`src/rtl/rv32_pkg.sv`:
```
// Shared rv32 pipeline types and constants used by the hazard controller.
package rv32_pkg;

    localparam int REG_ADDR_W = 5;
    localparam int NUM_FWD    = 2;
    localparam int FWD_SEL_W  = $clog2(NUM_FWD + 1);

    typedef enum logic {
        HZ_RUN   = 1'b0,
        HZ_DRAIN = 1'b1
    } hazard_state_e;

    // Saturating 32-bit increment for the performance counters.
    function automatic logic [31:0] sat_inc32(input logic [31:0] val);
        logic [31:0] res;
        if (val == 32'hFFFF_FFFF) begin
            res = val;
        end else begin
            res = val + 32'd1;
        end
        return res;
    endfunction

endpackage

```
`src/rtl/hazard_scoreboard.sv`:
```
// Pending-register scoreboard for multi-cycle results (loads, mul/div).
// Produces the effective pending set that already reflects this cycle's issue/done.
module hazard_scoreboard #(
    parameter  int REG_ADDR_W = 5,
    localparam int NREG       = 2 ** REG_ADDR_W
) (
    input  logic                  clk_i,
    input  logic                  rst_ni,
    input  logic                  issue_i,
    input  logic [REG_ADDR_W-1:0] issue_rd_i,
    input  logic                  done_i,
    input  logic [REG_ADDR_W-1:0] done_rd_i,
    output logic [NREG-1:0]       sb_eff_o,
    output logic [NREG-1:0]       sb_pending_o,
    output logic                  empty_o
);

    logic [NREG-1:0] sb_q;
    logic [NREG-1:0] sb_d;
    logic [NREG-1:0] issue_mask_s;
    logic [NREG-1:0] done_mask_s;

    // Set beats clear so a result retiring as the same rd re-issues stays pending.
    always_comb begin
        issue_mask_s = '0;
        done_mask_s  = '0;
        if (issue_i) begin
            issue_mask_s[issue_rd_i] = 1'b1;
        end else begin
            issue_mask_s = '0;
        end
        if (done_i) begin
            done_mask_s[done_rd_i] = 1'b1;
        end else begin
            done_mask_s = '0;
        end
        sb_d    = (sb_q & ~done_mask_s) | issue_mask_s;
        sb_d[0] = 1'b0;
    end

    // Scoreboard state register.
    always_ff @(posedge clk_i or negedge rst_ni) begin
        if (!rst_ni) begin
            sb_q <= '0;
        end else begin
            sb_q <= sb_d;
        end
    end

    assign sb_eff_o     = sb_d;
    assign sb_pending_o = sb_q;
    assign empty_o      = (sb_d == '0);

endmodule

```
`src/rtl/hazard_ctrl.sv`:
```
// rv32 hazard controller: operand forwarding, load-use/scoreboard stalls and fence drain.
// Optional perf counters are built when HAZARD_PERF_EN is defined.
module hazard_ctrl
    import rv32_pkg::*;
#(
    parameter  int NUM_FWD    = 2,
    parameter  int REG_ADDR_W = 5,
    localparam int FWD_SEL_W  = $clog2(NUM_FWD + 1),
    localparam int NREG       = 2 ** REG_ADDR_W
) (
    input  logic                                 clk_i,
    input  logic                                 rst_ni,
    input  logic [REG_ADDR_W-1:0]                id_rs1_i,
    input  logic [REG_ADDR_W-1:0]                id_rs2_i,
    input  logic                                 id_rs1_used_i,
    input  logic                                 id_rs2_used_i,
    input  logic                                 id_fence_i,
    input  logic [REG_ADDR_W-1:0]                ex_rs1_i,
    input  logic [REG_ADDR_W-1:0]                ex_rs2_i,
    input  logic [NUM_FWD-1:0][REG_ADDR_W-1:0]   fwd_rd_i,
    input  logic [NUM_FWD-1:0]                   fwd_we_i,
    input  logic [NUM_FWD-1:0]                   fwd_rdy_i,
    input  logic                                 mc_issue_i,
    input  logic [REG_ADDR_W-1:0]                mc_issue_rd_i,
    input  logic                                 mc_done_i,
    input  logic [REG_ADDR_W-1:0]                mc_done_rd_i,
    input  logic                                 ex_branch_taken_i,
    output logic [FWD_SEL_W-1:0]                 forward_a_o,
    output logic [FWD_SEL_W-1:0]                 forward_b_o,
    output logic                                 stall_if_o,
    output logic                                 stall_id_o,
    output logic                                 flush_id_o,
    output logic                                 flush_ex_o,
    output logic [NREG-1:0]                      sb_pending_o,
    output logic                                 drain_o,
    output logic [31:0]                          stall_cnt_o,
    output logic [31:0]                          flush_cnt_o
);

    logic [NREG-1:0] sb_eff_s;
    logic            sb_empty_s;
    logic            hazard_s;
    logic            stall_s;
    hazard_state_e   state_q;
    hazard_state_e   state_d;

    hazard_scoreboard #(
        .REG_ADDR_W (REG_ADDR_W)
    ) u_scoreboard (
        .clk_i        (clk_i),
        .rst_ni       (rst_ni),
        .issue_i      (mc_issue_i),
        .issue_rd_i   (mc_issue_rd_i),
        .done_i       (mc_done_i),
        .done_rd_i    (mc_done_rd_i),
        .sb_eff_o     (sb_eff_s),
        .sb_pending_o (sb_pending_o),
        .empty_o      (sb_empty_s)
    );

    // Walk from oldest to youngest so the youngest matching source wins.
    function automatic logic [FWD_SEL_W-1:0] fwd_pick(
        input logic [REG_ADDR_W-1:0]               rs,
        input logic [NUM_FWD-1:0]                  we,
        input logic [NUM_FWD-1:0][REG_ADDR_W-1:0]  rd
    );
        logic [FWD_SEL_W-1:0] sel;
        sel = '0;
        for (int k = NUM_FWD - 1; k >= 0; k--) begin
            if (we[k] && (rd[k] == rs) && (rs != '0)) begin
                sel = FWD_SEL_W'(k + 1);
            end else begin
                sel = sel;
            end
        end
        return sel;
    endfunction

    function automatic logic raw_hit(
        input logic [REG_ADDR_W-1:0]               rs,
        input logic                                used,
        input logic [NREG-1:0]                     sb_eff,
        input logic [NUM_FWD-1:0]                  we,
        input logic [NUM_FWD-1:0][REG_ADDR_W-1:0]  rd,
        input logic [NUM_FWD-1:0]                  rdy
    );
        logic hit;
        hit = sb_eff[rs];
        for (int k = 0; k < NUM_FWD; k++) begin
            if (we[k] && (rd[k] == rs) && !rdy[k]) begin
                hit = 1'b1;
            end else begin
                hit = hit;
            end
        end
        return hit && used && (rs != '0);
    endfunction

    // Forward selects and the decode-stage data hazard.
    always_comb begin
        forward_a_o = fwd_pick(ex_rs1_i, fwd_we_i, fwd_rd_i);
        forward_b_o = fwd_pick(ex_rs2_i, fwd_we_i, fwd_rd_i);
        hazard_s    = raw_hit(id_rs1_i, id_rs1_used_i, sb_eff_s, fwd_we_i, fwd_rd_i, fwd_rdy_i)
                    | raw_hit(id_rs2_i, id_rs2_used_i, sb_eff_s, fwd_we_i, fwd_rd_i, fwd_rdy_i);
    end

    // Fence drain next-state and the combined stall request.
    always_comb begin
        state_d = state_q;
        stall_s = hazard_s;
        case (state_q)
            HZ_RUN: begin
                if (id_fence_i && !sb_empty_s) begin
                    state_d = HZ_DRAIN;
                    stall_s = 1'b1;
                end else begin
                    state_d = HZ_RUN;
                end
            end
            HZ_DRAIN: begin
                if (sb_empty_s || ex_branch_taken_i) begin
                    state_d = HZ_RUN;
                end else begin
                    state_d = HZ_DRAIN;
                end
                if (!sb_empty_s) begin
                    stall_s = 1'b1;
                end else begin
                    stall_s = hazard_s;
                end
            end
            default: begin
                state_d = HZ_RUN;
                stall_s = hazard_s;
            end
        endcase
    end

    // A taken branch squashes the stalled instruction, so it overrides any stall.
    always_comb begin
        stall_if_o = 1'b0;
        stall_id_o = 1'b0;
        flush_id_o = 1'b0;
        flush_ex_o = 1'b0;
        if (ex_branch_taken_i) begin
            flush_id_o = 1'b1;
            flush_ex_o = 1'b1;
        end else if (stall_s) begin
            stall_if_o = 1'b1;
            stall_id_o = 1'b1;
            flush_ex_o = 1'b1;
        end else begin
            flush_ex_o = 1'b0;
        end
    end

    // Fence drain state register.
    always_ff @(posedge clk_i or negedge rst_ni) begin
        if (!rst_ni) begin
            state_q <= HZ_RUN;
        end else begin
            state_q <= state_d;
        end
    end

    assign drain_o = (state_q == HZ_DRAIN);

`ifdef HAZARD_PERF_EN
    logic [31:0] stall_cnt_q;
    logic [31:0] stall_cnt_d;
    logic [31:0] flush_cnt_q;
    logic [31:0] flush_cnt_d;

    // Saturating stall/flush event counters.
    always_comb begin
        stall_cnt_d = stall_cnt_q;
        flush_cnt_d = flush_cnt_q;
        if (stall_id_o) begin
            stall_cnt_d = sat_inc32(stall_cnt_q);
        end else begin
            stall_cnt_d = stall_cnt_q;
        end
        if (flush_id_o) begin
            flush_cnt_d = sat_inc32(flush_cnt_q);
        end else begin
            flush_cnt_d = flush_cnt_q;
        end
    end

    // Counter registers.
    always_ff @(posedge clk_i or negedge rst_ni) begin
        if (!rst_ni) begin
            stall_cnt_q <= 32'd0;
            flush_cnt_q <= 32'd0;
        end else begin
            stall_cnt_q <= stall_cnt_d;
            flush_cnt_q <= flush_cnt_d;
        end
    end

    assign stall_cnt_o = stall_cnt_q;
    assign flush_cnt_o = flush_cnt_q;
`else
    assign stall_cnt_o = 32'd0;
    assign flush_cnt_o = 32'd0;
`endif

endmodule

```
`config.mk`:
```
export PLATFORM = asap7
export DESIGN_NAME = hazard_ctrl
export DESIGN_NICKNAME = d
export VERILOG_FILES = /design/src/rtl/rv32_pkg.sv /design/src/rtl/hazard_scoreboard.sv /design/src/rtl/hazard_ctrl.sv
export SDC_FILE = /design/constraint.sdc
export NUM_CORES = 1
export LEC_CHECK = 0
export BUFFER_PORTS_ARGS = -buffer_cell BUFx2_ASAP7_75t_R
export CAP_MARGIN = 20
export CORE_MARGIN = 0.5
export CORE_UTILIZATION = 35
export CORNER = TC
export CTS_CLUSTER_SIZE = 14
export DETAILED_ROUTE_END_ITERATION = 10
export SLEW_MARGIN = 20
export SYNTH_ARGS = -nofsm -noshare
export SYNTH_HDL_FRONTEND = slang
export SYNTH_SLANG_ARGS = --single-unit
```
`constraint.sdc`:
```
# times in ps, capacitances in fF
create_clock -name clk_i -period 520 [get_ports clk_i]
set_input_delay 78 -clock clk_i [delete_from_list [all_inputs] [get_ports clk_i]]
set_output_delay 78 -clock clk_i [all_outputs]
set_load 1 [all_outputs]
```
# Yosys cells after proc, flatten, opt, wreduce, memory -nomap -nowiden
# Index checks and enable logic that the tools add are counted.
[op_classes] n_lt_le_gt_ge=6 eq_ne=8 n_mux=28 bitwise_logic=5 reduce_logical=32
[op_table] cell="2-to-1 mux 32 bit" n=2
[op_table] cell="== test 5 bit" n=8
[op_table] cell="bitwise AND 32 bit" n=1
[op_table] cell="logical NOT 32 bit" n=1
[op_table] cell="inverter 32 bit" n=1
[op_table] cell="bitwise OR 32 bit" n=1
[op_table] cell="less-than comparator 5 x 6 -> 1 bit, second input constant" n=4
[op_table] cell="logical AND 1 bit" n=23
[op_table] cell="nonzero test 5 bit" n=4
[op_table] cell="2-to-1 mux 1 bit" n=16
[op_table] cell="binary-select mux 1 bit (select 5 bit)" n=2
[op_table] cell="demux 1 bit (select 5 bit)" n=2
[op_table] cell=">= comparator 5 x 1 -> 1 bit, second input constant" n=2
[op_table] cell="2-to-1 mux 2 bit" n=4
[op_table] cell="one-hot mux 1 bit (2 select lines)" n=2
[op_table] cell="logical NOT 1 bit" n=3
[op_table] cell="logical OR 1 bit" n=1
[op_table] cell="inverter 1 bit" n=1
[op_table] cell="bitwise OR 1 bit" n=1
[totals] register_bits=32 input_bits=52 output_inout_bits=105 wordCells=81

# Longest topological paths before layout
# Gate-level depths: netlist of the first run.
[logic_depth] word_depth=19 ltp_mapped=12 ltp_nobuf=10

# Hierarchy
# Synthesis of the first run repeated with hierarchy kept, for this count alone.
[unflattened] hier_cells=490 hier_area_um2=54.442
[by_module_without_submodules] mod="hazard_scoreboard" n_inst=1 cells_per_inst=212 area_per_inst_um2=27.585 seq_area_each_um2=11.751
[by_module_without_submodules] mod="hazard_ctrl" n_inst=1 cells_per_inst=278 area_per_inst_um2=26.856 seq_area_each_um2=0.379

# Worst setup path before layout of the first run
# No wires, ideal clock.
[synth_timing] path_kind="input to output" startpoint="input port mc_done_rd_i[4]" endpoint="output port stall_if_o" arrival_time_ps=420.5 required_time_ps=442.0 path_slack_ps=21.5 stages=11 n_path_buf=2 cell_sequence="BUFx6f OR2x2 OR5x1 AO21x2 OR4x1 OR5x1 OR4x1 AO32x1 AO221x1 AND2x2 BUFx2"
[synth_between] elab_chain_len=19 word_cells_on_any_way=30 cone_classes="order compare: 2; mux: 16; bitwise: 4; reduce/logical: 8"
[synth_rtl] element="start, declared" line="hazard_ctrl.sv:26" source="input logic [REG_ADDR_W-1:0] mc_done_rd_i,"
[synth_rtl] element="less-than comparator 5 x 6 -> 1 bit (implied by the code) / >= comparator 5 x 1 -> 1 bit (equally long branches)" line="hazard_scoreboard.sv:33" source="done_mask_s[done_rd_i] = 1'b1;"
[synth_rtl] element="logical AND 1 bit (implied by the code)" line="hazard_scoreboard.sv:33"
[synth_rtl] element="2-to-1 mux 1 bit (implied by the code)" line="hazard_scoreboard.sv:33"
[synth_rtl] element="demux 1 bit (select 5 bit) *" line="hazard_scoreboard.sv:33"
[synth_rtl] element="2-to-1 mux 32 bit *" line="hazard_scoreboard.sv:32" source="if (done_i) begin"
[synth_rtl] element="inverter 32 bit *" line="hazard_scoreboard.sv:37" source="sb_d = (sb_q & ~done_mask_s) | issue_mask_s;"
[synth_rtl] element="bitwise AND 32 bit *" line="hazard_scoreboard.sv:37"
[synth_rtl] element="bitwise OR 32 bit *" line="hazard_scoreboard.sv:37"
[synth_rtl] element="named net sb_eff_s[4]" line="hazard_ctrl.sv:40" source="logic [NREG-1:0] sb_eff_s;"
[synth_rtl] element="binary-select mux 1 bit (select 5 bit)" line="hazard_ctrl.sv:88" source="hit = sb_eff[rs];"
[synth_rtl] element="2-to-1 mux 1 bit (implied by the code)" line="hazard_ctrl.sv:88"
[synth_rtl] element="2-to-1 mux 1 bit (2 in series)" line="hazard_ctrl.sv:90" source="if (we[k] && (rd[k] == rs) && !rdy[k]) begin"
[synth_rtl] element="logical AND 1 bit (2 in series)" line="hazard_ctrl.sv:96" source="return hit && used && (rs != '0);"
[synth_rtl] element="bitwise OR 1 bit" line="hazard_ctrl.sv:104" source="| raw_hit(id_rs2_i, id_rs2_used_i, sb_eff_s, fwd_we_i, fwd_rd_i, fwd_rdy_i);"
[synth_rtl] element="2-to-1 mux 1 bit, on equally long branches" line="hazard_ctrl.sv:126, hazard_ctrl.sv:113"
[synth_rtl] element="one-hot mux 1 bit (2 select lines) *" line="hazard_ctrl.sv:111" source="case (state_q)"
[synth_rtl] element="2-to-1 mux 1 bit * (2 in series)"
[synth_rtl] element="end, declared" line="hazard_ctrl.sv:30" source="output logic stall_if_o,"
# Mark *: on every way through the listed nets, which the timed path passes. The rest lies on a longest branch. The select of a mux whose other input is x is not followed.

# Worst setup path after layout of the first run
[layout_timing] startpoint="input port mc_done_rd_i[0]" endpoint="output port flush_ex_o"
[layout_between] elab_chain_len=19 word_cells_on_any_way=30 cone_classes="order compare: 2; mux: 16; bitwise: 4; reduce/logical: 8"
[layout_rtl] element="less-than comparator 5 x 6 -> 1 bit (implied by the code) / >= comparator 5 x 1 -> 1 bit (equally long branches)" line="hazard_scoreboard.sv:33"
[layout_rtl] element="logical AND 1 bit (implied by the code)" line="hazard_scoreboard.sv:33"
[layout_rtl] element="2-to-1 mux 1 bit (implied by the code)" line="hazard_scoreboard.sv:33"
[layout_rtl] element="demux 1 bit (select 5 bit) *" line="hazard_scoreboard.sv:33"
[layout_rtl] element="2-to-1 mux 32 bit *" line="hazard_scoreboard.sv:32"
[layout_rtl] element="inverter 32 bit *" line="hazard_scoreboard.sv:37"
[layout_rtl] element="bitwise AND 32 bit *" line="hazard_scoreboard.sv:37"
[layout_rtl] element="bitwise OR 32 bit *" line="hazard_scoreboard.sv:37"
[layout_rtl] element="named net sb_eff_s[11]" line="hazard_ctrl.sv:40"
[layout_rtl] element="(+1 left out)"
[layout_rtl] element="2-to-1 mux 1 bit (implied by the code)" line="hazard_ctrl.sv:88"
[layout_rtl] element="2-to-1 mux 1 bit (2 in series)" line="hazard_ctrl.sv:90"
[layout_rtl] element="logical AND 1 bit (2 in series)" line="hazard_ctrl.sv:96"
[layout_rtl] element="bitwise OR 1 bit" line="hazard_ctrl.sv:104"
[layout_rtl] element="2-to-1 mux 1 bit, on equally long branches" line="hazard_ctrl.sv:126, hazard_ctrl.sv:113"
[layout_rtl] element="one-hot mux 1 bit (2 select lines) *" line="hazard_ctrl.sv:111"
[layout_rtl] element="2-to-1 mux 1 bit *" line="hazard_ctrl.sv:148" source="end else if (stall_s) begin"
[layout_rtl] element="2-to-1 mux 1 bit *" line="hazard_ctrl.sv:145" source="if (ex_branch_taken_i) begin"
[layout_rtl] element="end, declared" line="hazard_ctrl.sv:33" source="output logic flush_ex_o,"
# Marks and branches as above.

==> results of run 1 <==
-- state kept, by name (all words and copies together), names as in the netlist --
name / count
drain_o: 1
u_scoreboard.sb_pending_o: 31
-- timing repair --
item / 4_1_cts / 5_1_grt
setup buffers: 6 / 4
pin swaps: 3 / 15
endpoints found under the setup margin: 3 / 3
resized for setup: 9 / 10
hold endpoints to repair: 0 / 0
-- layout make-up --
| cell class | instances | area (um^2) |
|---|---|---|
| fill | 886 | 86.6 |
| multi-input combinational | 292 | 33.8 |
| sequential | 32 | 12.1 |
| timing repair buffer | 150 | 12.1 |
| tie | 97 | 4.24 |
| inverter | 68 | 3.08 |
| tap | 92 | 2.68 |
| clock buffer | 6 | 0.714 |
| clock inverter | 2 | 0.160 |
-- metal layers --
| layer | vias to the layer above | track usage, % | wire (um) |
|---|---|---|---|
| M7 | - | 0 | 0 |
| M6 | 0 | 0 | 0 |
| M3 | 453 | 20.8 | 756 |
| M1 | 1870 | - | - |
| M4 | 99 | 2.06 | 215 |
| M5 | 0 | 3.47 | 84 |
| M2 | 2723 | 25.7 | 597 |
-- kinds of logic (layout without fill, tap and decap cells) --
group,Yosys count,after routing
XOR/XNOR,37,37
AND/OR/NAND/NOR,166,166
AO/OA/AOI/OAI,89,89
other,2,97
flip-flops,32,32
buffers and inverters,156,226
-- power groups by stage --
stage	sequential (mW)	combinational, mW	clock [mW]
4_1_cts	0.106	0.171	0.0563
3_3_place_gp	0.108	0.168	0
6_report	0.105	0.174	0.0568
2_1_floorplan	0.104	0.113	0
3_5_place_dp	0.108	0.168	0
5_1_grt	0.107	0.182	0.0588
-- synth_stat cells --
cell type    number
OR5x1            11
XNOR2x2          37
DFFASRHQNx1      32
AOI22x1           3
TIELOx1           1
AO22x1            3
AO21x1           14
NAND3x1           2
OR4x1            13
INVx2             1
NOR2x1            8
BUFx12f           1
AND3x1           11
AOI21x1           5
NAND3x2           1
AOI221x1          1
OA211x2           9
AND2x4            1
OR3x1            29
OA22x2            3
AO32x1            4
BUFx6f            4
AO21x2            1
AND5x2            1
BUFx3             4
AND5x1           13
AND4x1           23
TIEHIx1           1
OAI22x1          11
BUFx2            79
AO222x2           1
AO31x2            1
INVx1            67
AND4x2            1
OA221x2           1
AO211x2           1
AND2x2           13
AO33x2            4
OA21x2           11
NAND2x1          19
OR2x2            20
OAI21x1           9
AO221x1           7
-- how the worst min path moves through the flow --
stage	startpoint	end	cells after the start	slack, ps
after CTS	rst_ni	u_scoreboard.sb_pending_o[27]	1	46
after global routing	rst_ni	u_scoreboard.sb_pending_o[27]	1	46
after detailed placement	u_scoreboard.sb_pending_o[27]	u_scoreboard.sb_pending_o[27]	1	69
final	rst_ni	u_scoreboard.sb_pending_o[14]	1	43
after global placement	u_scoreboard.sb_pending_o[27]	u_scoreboard.sb_pending_o[27]	1	69
after floorplan	rst_ni	drain_o	0	57
-- per-stage QoR --
stage | worst slack, ps | hold slack (ps) | cell area, um^2 | total power [mW]
global placement | -3.68 | 69.2 | 66.5 | 0.276
CTS | 0.723 | 45.6 | 68.1 | 0.333
floorplan | 21.5 | 56.8 | 59.8 | 0.217
detailed placement | -9.34 | 68.7 | 66.5 | 0.276
global route | 0.0137 | 45.9 | 69.0 | 0.347
finish | 2.98 | 43.3 | 69.0 | 0.336
-- critical path, delay by kind of cell --
family	cells	cell delay, ps
and+or+nand+nor	6	219
buffers and inverters	3	46
AOI/OAI and AO/OA	3	93
==> flow_metrics.tcl, run 1 <==
set metrics [dict create \
    wl_per_cell_um 2.24 \
    synth-warning-count 1 \
    crit_path_start "mc_done_rd_i[0]" \
    synthSimpleGateAreaFrac_pct 29.5 \
    maxSlewViolCount 0 \
    pwr-share-comb_pct 51.7 \
    leakage_nw 48.9 \
    antenna_cells 0 \
    yosys.area_share.adder_pct 0 \
    io_buffers 91 \
    crit_top_cell "OR4x1" \
    synth-compound-area-share_pct 20.0 \
    wl_um 1650 \
    grt-ovfl-total 0 \
    fin_crit_ps 517 \
    initial_core_util_pct 35.8 \
    cp.arrival_ps 439 \
    grt_pass1_vias 4655 \
    vias 5145 \
    final_cell_mix "BUFx2 (86), TIELOx1 (65), INVx1 (63), BUFx3 (58), XNOR2x2 (37)" \
    finalCoreUtilization_pct 44.3 \
    ys_ff_latch 32 \
    power_switching_uw 131 \
    grt_max_degree 33 \
    drc 0 \
    ir_drop_uv 1230 \
    fmax_ghz 1.93 \
    clk_pin_slew_ps 24 \
    ctsHoldBuffers 0 \
    cts-root-buf "BUFx4" \
    via_per_inst 6.96 \
    core_um2 156 \
    clkPwrFrac_pct 16.9 \
    synth_top_cell_by_area "DFFASRHQNx1" \
    required_ps 442 \
    grt_pass1_wl_um 2410 \
    worstPathCellList "BUFx3, AND2x4, AND5x2, OA21x2, INVx2, OR4x1, OR5x1, OR4x1, AO32x1, AO221x1, OR2x2, BUFx2" \
    path_max_fanout 5 \
    synth_comb_area_leader "simple AND/OR/NAND/NOR gates" \
    worst_pin_slew_ps 152 \
    max-slew-margin-rel_pct 52.4 \
    hold_path_class "in -> async" \
    synth_top_area_share_pct 21.8 \
    ys_types 43 \
    start_kind "input pin" \
    clk_path_buf_depth 2 \
    power.internal_uw 205 \
    syn_area_per_cell_um2 0.115 \
    p_per_area_mw_per_mm2 4870 \
    setup_tns_ps 0 \
    chipHeight_um 13.6 \
    synth_xor_area_share_pct 10.7 \
    finalCritPeriodShare_pct 99.4 \
    groute.usage.overall_pct 10.7 \
    clock_sinks 32 \
    fin_skew_ps 3.08 \
    area_growth_pct 24.0 \
    fin_cells 739 \
    netlist_area_um2 55.6 \
    die-area_um2 185 \
    p_seq_share_pct 31.3 \
    hold_viol 0 \
    seq_area_frac_synth_pct 21.8 \
    cts_made_buffers 5 \
    slowest_delay_ps 47 \
    nets 698 \
    drt_iter0_markers 135 \
    status "finished, final reports clean" \
    reg2reg_to "drain_o" \
    drive_gt1_share_pct 41.9 \
    rsz0062_at_grt "false" \
    rr_worst_depth 6 \
    swShare_pct 38.9 \
    cts_tree "built" \
    endpoint "flush_ex_o" \
    ant_nets 0 \
    routabilityCongestion 0.637 \
    final_common_cell "BUFx2" \
    dp_hpwl_um 1360 \
    cap_violations 0 \
    synthTopCellsByArea "DFFASRHQNx1 (22%), XNOR2x2 (11%), BUFx2 (10%), INVx1 (5.3%), OR3x1 (4.6%)" \
    io_pins 157 \
    detail_route.first_pass.iterations 4 \
    die_w_um 13.6 \
    path_class "in -> out" \
    reg2reg_from "u_scoreboard.sb_pending_o[15]" \
    rows 46 \
    reg2reg_slack_ps 231 \
    syn_inst 482 \
    cts-htree-levels 2 \
    critPathSlowestCell "OR4x1" \
    insertion_delay_ps 57 \
    dp.cells 721 \
    setup-violations-final 0 \
    crit_path_end_kind "output pin" \
]
No activity file was read; power rests on OpenSTA's default activity.
==> run 2, diff against run 1 <==
--- a/config.mk
+++ b/config.mk
@@ -12,6 +12,7 @@
 export CORNER = TC
 export CTS_CLUSTER_SIZE = 14
 export DETAILED_ROUTE_END_ITERATION = 10
+export REMOVE_ABC_BUFFERS = 1
 export SLEW_MARGIN = 20
 export SYNTH_ARGS = -nofsm -noshare
 export SYNTH_HDL_FRONTEND = slang
==> run 2 against run 1 <==
  * Sequential share of layout area about the same
  * Clock skew shrank 0.30 ps
  * Total power up 1.1%
  * Critical path type unchanged
==> flow_metrics.tcl, run 2 (synthesis gave the netlist of run 1 again) <==
set metrics [dict create \
    via_per_inst 7.11 \
    cts_tree "built" \
    largest_register_ff_count 31 \
    top_usage_layer "M2" \
    vias 5242 \
    setup-violations-final 0 \
    grt_pass1_wl_um 2530 \
    cp.arrival_ps 438 \
    drive_gt1_share_pct 42.5 \
    max-slew-margin-rel_pct 54.6 \
    initial_core_util_pct 35.8 \
    detail_route.first_pass.iterations 4 \
    placed_cell_area_um2 66.6 \
    clk_path_buf_depth 2 \
    finalCoreUtilization_pct 44.4 \
    grt-ovfl-total 0 \
    p_per_area_mw_per_mm2 4910 \
    dp_hpwl_um 1420 \
    crit_path_start "mc_done_rd_i[4]" \
    area_growth_pct 24.2 \
    crit_path_end_kind "output pin" \
    die-area_um2 185 \
    leakage_nw 49.4 \
    critPathSlowestCell "OR5x1" \
    finalCritPeriodShare_pct 99.2 \
    insertion_delay_ps 57 \
    rows 46 \
    fin_skew_ps 2.78 \
    setup_tns_ps 0 \
    hold_path_class "in -> async" \
    hold_viol 0 \
    cts-root-buf "BUFx4" \
    fin_crit_ps 516 \
    worst_pin_slew_ps 145 \
    die_w_um 13.6 \
    status "finished, final reports clean" \
    routabilityCongestion 0.599 \
    io_buffers 91 \
    grt_max_degree 33 \
    m2_usage_pct 25.4 \
    use_m3_pct 23.3 \
    final_common_cell "BUFx2" \
    fin_area_um2 69.1 \
    start_kind "input pin" \
    path_max_fanout 5 \
    chipHeight_um 13.6 \
    reg2reg_to "drain_o" \
    cts-htree-levels 2 \
    finalPower_uw 339 \
    fmax_ghz 1.94 \
    rr_worst_depth 6 \
    drt_iter0_markers 101 \
    dp.cells 721 \
    cts_made_buffers 5 \
    drc 0 \
    clock_sinks 32 \
    finalHoldWorstSlack_ps 42.7 \
    antenna_cells 0 \
    cap_violations 0 \
    required_ps 442 \
    wl_um 1730 \
    wl_per_cell_um 2.34 \
    worstPathCellList "BUFx3, OR2x2, OR5x1, AO21x2, OR4x1, OR5x1, OR4x1, AO32x1, AO221x1, OR2x2, BUFx3" \
    ctsHoldBuffers 0 \
    ant_nets 0 \
    groute.usage.overall_pct 11.2 \
    maxSlewViolCount 0 \
    ir_drop_uv 1530 \
    path_class "in -> out" \
    grt_pass1_vias 4718 \
    endpoint "flush_ex_o" \
    final_cell_mix "BUFx2 (84), TIELOx1 (65), INVx1 (61), BUFx3 (54), XNOR2x2 (37)" \
    fin_cells 737 \
    slowest_delay_ps 53 \
    place_worst_setup_slack_ps -13.5 \
    finalWorstSetupSlack_ps 4.00 \
    core_um2 156 \
    clk_pin_slew_ps 24 \
    reg2reg_slack_ps 226 \
    grt_use_m4_pct 2.63 \
    io_pins 157 \
    nets 696 \
    fillers 878 \
    reg2reg_from "u_scoreboard.sb_pending_o[15]" \
]
-- run 2: changes by cell type in the layout (fill, tap and decap cells not counted), moves of 2 or more --
cell	before	now
INVx2	3	7
BUFx2	86	84
INVx3	3	1
BUFx6f	3	9
INVx1	63	61
BUFx3	58	54
BUFx4f	3	1
-- run 2: worst max-delay path, delay by kind of cell --
kind                   cells  cell delay [ps]
and+or+nand+nor            6              223
AOI/OAI and AO/OA          3               98
buffers and inverters      2               36
-- run 2: layer usage --
metal  up-vias  routed length (um)
M1        1866                   -
M2        2737                 591
M3         543                 820
M4          96                 242
M5           0                  73
M6           0                   0
M7           -                   0
-- run 2: worst min path at each step --
stage                                        startpoint                             to  depth (start not counted)
final                                            rst_ni  u_scoreboard.sb_pending_o[26]                          1
after global routing                             rst_ni  u_scoreboard.sb_pending_o[26]                          1
after CTS                                        rst_ni  u_scoreboard.sb_pending_o[17]                          1
after detailed placement  u_scoreboard.sb_pending_o[24]  u_scoreboard.sb_pending_o[24]                          1
after global placement    u_scoreboard.sb_pending_o[24]  u_scoreboard.sb_pending_o[24]                          1
after floorplan                                  rst_ni                        drain_o                          0
-- run 2: cell type report --
class                           instances  area [um^2]  share of cell area (%)
Clock inverter                          2        0.160                   0.232
Tie cell                               97         4.24                    6.14
Sequential cell                        32         12.1                    17.6
Inverter                               68         3.08                    4.45
Clock buffer                            6        0.714                    1.03
Multi-Input combinational cell        292         33.8                    48.9
Timing Repair Buffer                  148         12.3                    17.8
Tap cell                               92         2.68                    3.88
-- run 2: power breakdown --
| group | total [mW] | leakage (nW) | switching, mW | internal, mW |
|---|---|---|---|---|
| logic | 0.177 | 42.3 | 0.0876 | 0.0894 |
| registers | 0.106 | 5.99 | 0.0156 | 0.0902 |
| clock network | 0.0565 | 1.08 | 0.0294 | 0.0271 |
-- run 2: repair_timing --
action,CTS,global route
setup endpoints to repair,3,3
cloned,0,0
resized for setup,7,23
pin swaps,12,17
setup buffers,5,3
==> run 3, diff against run 2 <==
--- a/config.mk
+++ b/config.mk
@@ -12,6 +12,7 @@
 export CORNER = TC
 export CTS_CLUSTER_SIZE = 14
 export DETAILED_ROUTE_END_ITERATION = 10
+export MAX_ROUTING_LAYER = M5
 export REMOVE_ABC_BUFFERS = 1
 export SLEW_MARGIN = 20
 export SYNTH_ARGS = -nofsm -noshare
==> constraint.sdc (replaced) <==
# times in ps, capacitances in fF
create_clock -name clk_i -period 504 [get_ports clk_i]
set_input_delay 75.6 -clock clk_i [delete_from_list [all_inputs] [get_ports clk_i]]
set_output_delay 75.6 -clock clk_i [all_outputs]
set_load 1 [all_outputs]
==> run 3 against run 2 <==
  * Via count decreased by 1.1%
  * Combinational power increased by 4%
  * Final cell count increased by 0.68%
  * Clock power decreased by 3%
  * Die area unchanged
  * Sequential cell count unchanged
  * Clock skew decreased by 0.68 ps
  * Total power increased by 2.7%
  * Sequential share of layout area decreased by 0.22 points
  * The flow now finishes with violations (negative setup slack)
  * Utilization increased by 0.55 points
  * Global-route usage increased by 3.3 points
==> flow_metrics.tcl, run 3 (synthesis gave the netlist of run 1 again) <==
set metrics [dict create \
    status "finished with violations" \
    violations "negative setup slack" \
    cts_tree "built" \
    wl_per_cell_um 2.32 \
    via_per_inst 6.99 \
    final_common_cell "BUFx2" \
    grt_pass1_wl_um 2520 \
    cts-root-buf "BUFx4" \
    worstPathCellList "BUFx2, BUFx3, OR3x1, OAI22x1, OR5x1, OR5x1, OR4x1, AO32x1, AO221x1, AND2x2, BUFx3" \
    cp.arrival_ps 434 \
    start_kind "input pin" \
    critPathSlowestCell "OR5x1" \
    leakage_nw 50.8 \
    crit_path_end_kind "output pin" \
    drc 0 \
    required_ps 428 \
    setup_tns_ps -16.3 \
    ir_drop_uv 1500 \
    clk_pin_slew_ps 21 \
    core_um2 156 \
    largest_register_ff_count 31 \
    dp_hpwl_um 1420 \
    wl_um 1720 \
    wl_m2_um 637 \
    grt_pass1_vias 4688 \
    detail_route.first_pass.iterations 4 \
    hold_path_class "in -> async" \
    m4_length_um 200 \
    finalCritPeriodShare_pct 101 \
    ant_nets 0 \
    insertion_delay_ps 55 \
    setup-violations-final 3 \
    finalWorstSetupSlack_ps -5.51 \
    path_class "in -> out" \
    vias 5186 \
    fin_crit_ps 510 \
    fmax_ghz 1.96 \
    max-slew-margin-rel_pct 48.7 \
    slowest_delay_ps 48 \
    dp.cells 730 \
    groute.usage.overall_pct 14.5 \
    final_cell_mix "BUFx2 (84), TIELOx1 (65), INVx1 (62), BUFx3 (58), XNOR2x2 (37)" \
    cts_made_buffers 5 \
    die_w_um 13.6 \
    path_max_fanout 7 \
    io_pins 157 \
    antenna_cells 0 \
    m3_length_um 805 \
    area_growth_pct 25.7 \
    rows 46 \
    cts-htree-levels 2 \
    fin_cells 742 \
    maxSlewViolCount 0 \
    grt-ovfl-total 0 \
    drt_iter0_markers 147 \
    grt_max_degree 33 \
    initial_core_util_pct 35.8 \
    nets 701 \
    p_per_area_mw_per_mm2 4980 \
    drive_gt1_share_pct 42.9 \
    top_layer_used "M5" \
    clk_path_buf_depth 2 \
    worst_pin_slew_ps 164 \
    io_buffers 91 \
    routabilityCongestion 0.667 \
    chipHeight_um 13.6 \
    cap_violations 0 \
    finalPower_uw 348 \
    die-area_um2 185 \
    hold_viol 0 \
    fin_skew_ps 2.10 \
    rsz0062_at_grt "true" \
    clock_sinks 32 \
]
==> run 3: worst max-delay path, delay by kind of cell <==
kind | cells | cell delay (ps)
AOI/OAI and AO/OA | 3 | 91
and+or+nand+nor | 5 | 196
buffers and inverters | 3 | 68
==> run 3: area by class of cell <==
cell class	count	area [um^2]
tie cells	97	4.24
multi-input cells	292	33.9
fillers	876	85.7
inverters	68	3.06
well taps	92	2.68
repair buffers	153	13.1
clock buffers	8	0.831
flip-flops and latches	32	12.1
==> run 3: worst paths after layout <==
path                                                    start                             to  slack (ps)  cells past startpoint
worst max register to register  u_scoreboard.sb_pending_o[15]                        drain_o         210                      6
worst min register to register  u_scoreboard.sb_pending_o[27]  u_scoreboard.sb_pending_o[27]          68                      1
min in group clk_i                           mc_issue_rd_i[2]  u_scoreboard.sb_pending_o[27]          60                      3
max in group asynchronous                              rst_ni   u_scoreboard.sb_pending_o[2]         422                      1
worst max-delay path                         mc_issue_rd_i[1]                     stall_id_o          -6                     11
worst min-delay path                                   rst_ni  u_scoreboard.sb_pending_o[17]          37                      1
==> run 3: timing repair <==
| item | 4_1_cts | 5_1_grt |
|---|---|---|
| setup endpoints to repair | 3 | 3 |
| resized for setup | 22 | 12 |
| setup buffers | 3 | 1 |
| cloned | 0 | 0 |
| hold buffers | 0 | 0 |
| pin swaps | 24 | 10 |
==> run 3: metal layers <==
| metal | vias up | GRT usage (%) |
|---|---|---|
| M1 | 1876 | - |
| M2 | 2737 | 26.1 |
| M3 | 489 | 22.6 |
| M4 | 84 | 2.06 |
| M5 | 0 | 3.26 |
| M6 | 0 | - |
| M7 | - | - |
==> run 3: report_power, final <==
part | internal, mW | switching (mW)
Clock | 0.0284 | 0.0266
Sequential | 0.0932 | 0.0163
Combinational | 0.0938 | 0.0901
Total | 0.215 | 0.133
==> run 3: metrics by stage <==
step / hold slack [ps] / setup WS [ps] / util [%] / cell area, um^2
3_3_place_gp: 68.2 / -17.3 / 43.4 / 67.5
5_1_grt: 38.1 / -10.3 / 44.9 / 69.9
4_1_cts: 44.7 / 0.278 / 44.6 / 69.4
2_1_floorplan: 54.4 / 42.6 / - / 52.8
6_report: 36.6 / -5.51 / 44.9 / 69.9
3_5_place_dp: 68.6 / -20.8 / 43.4 / 67.5
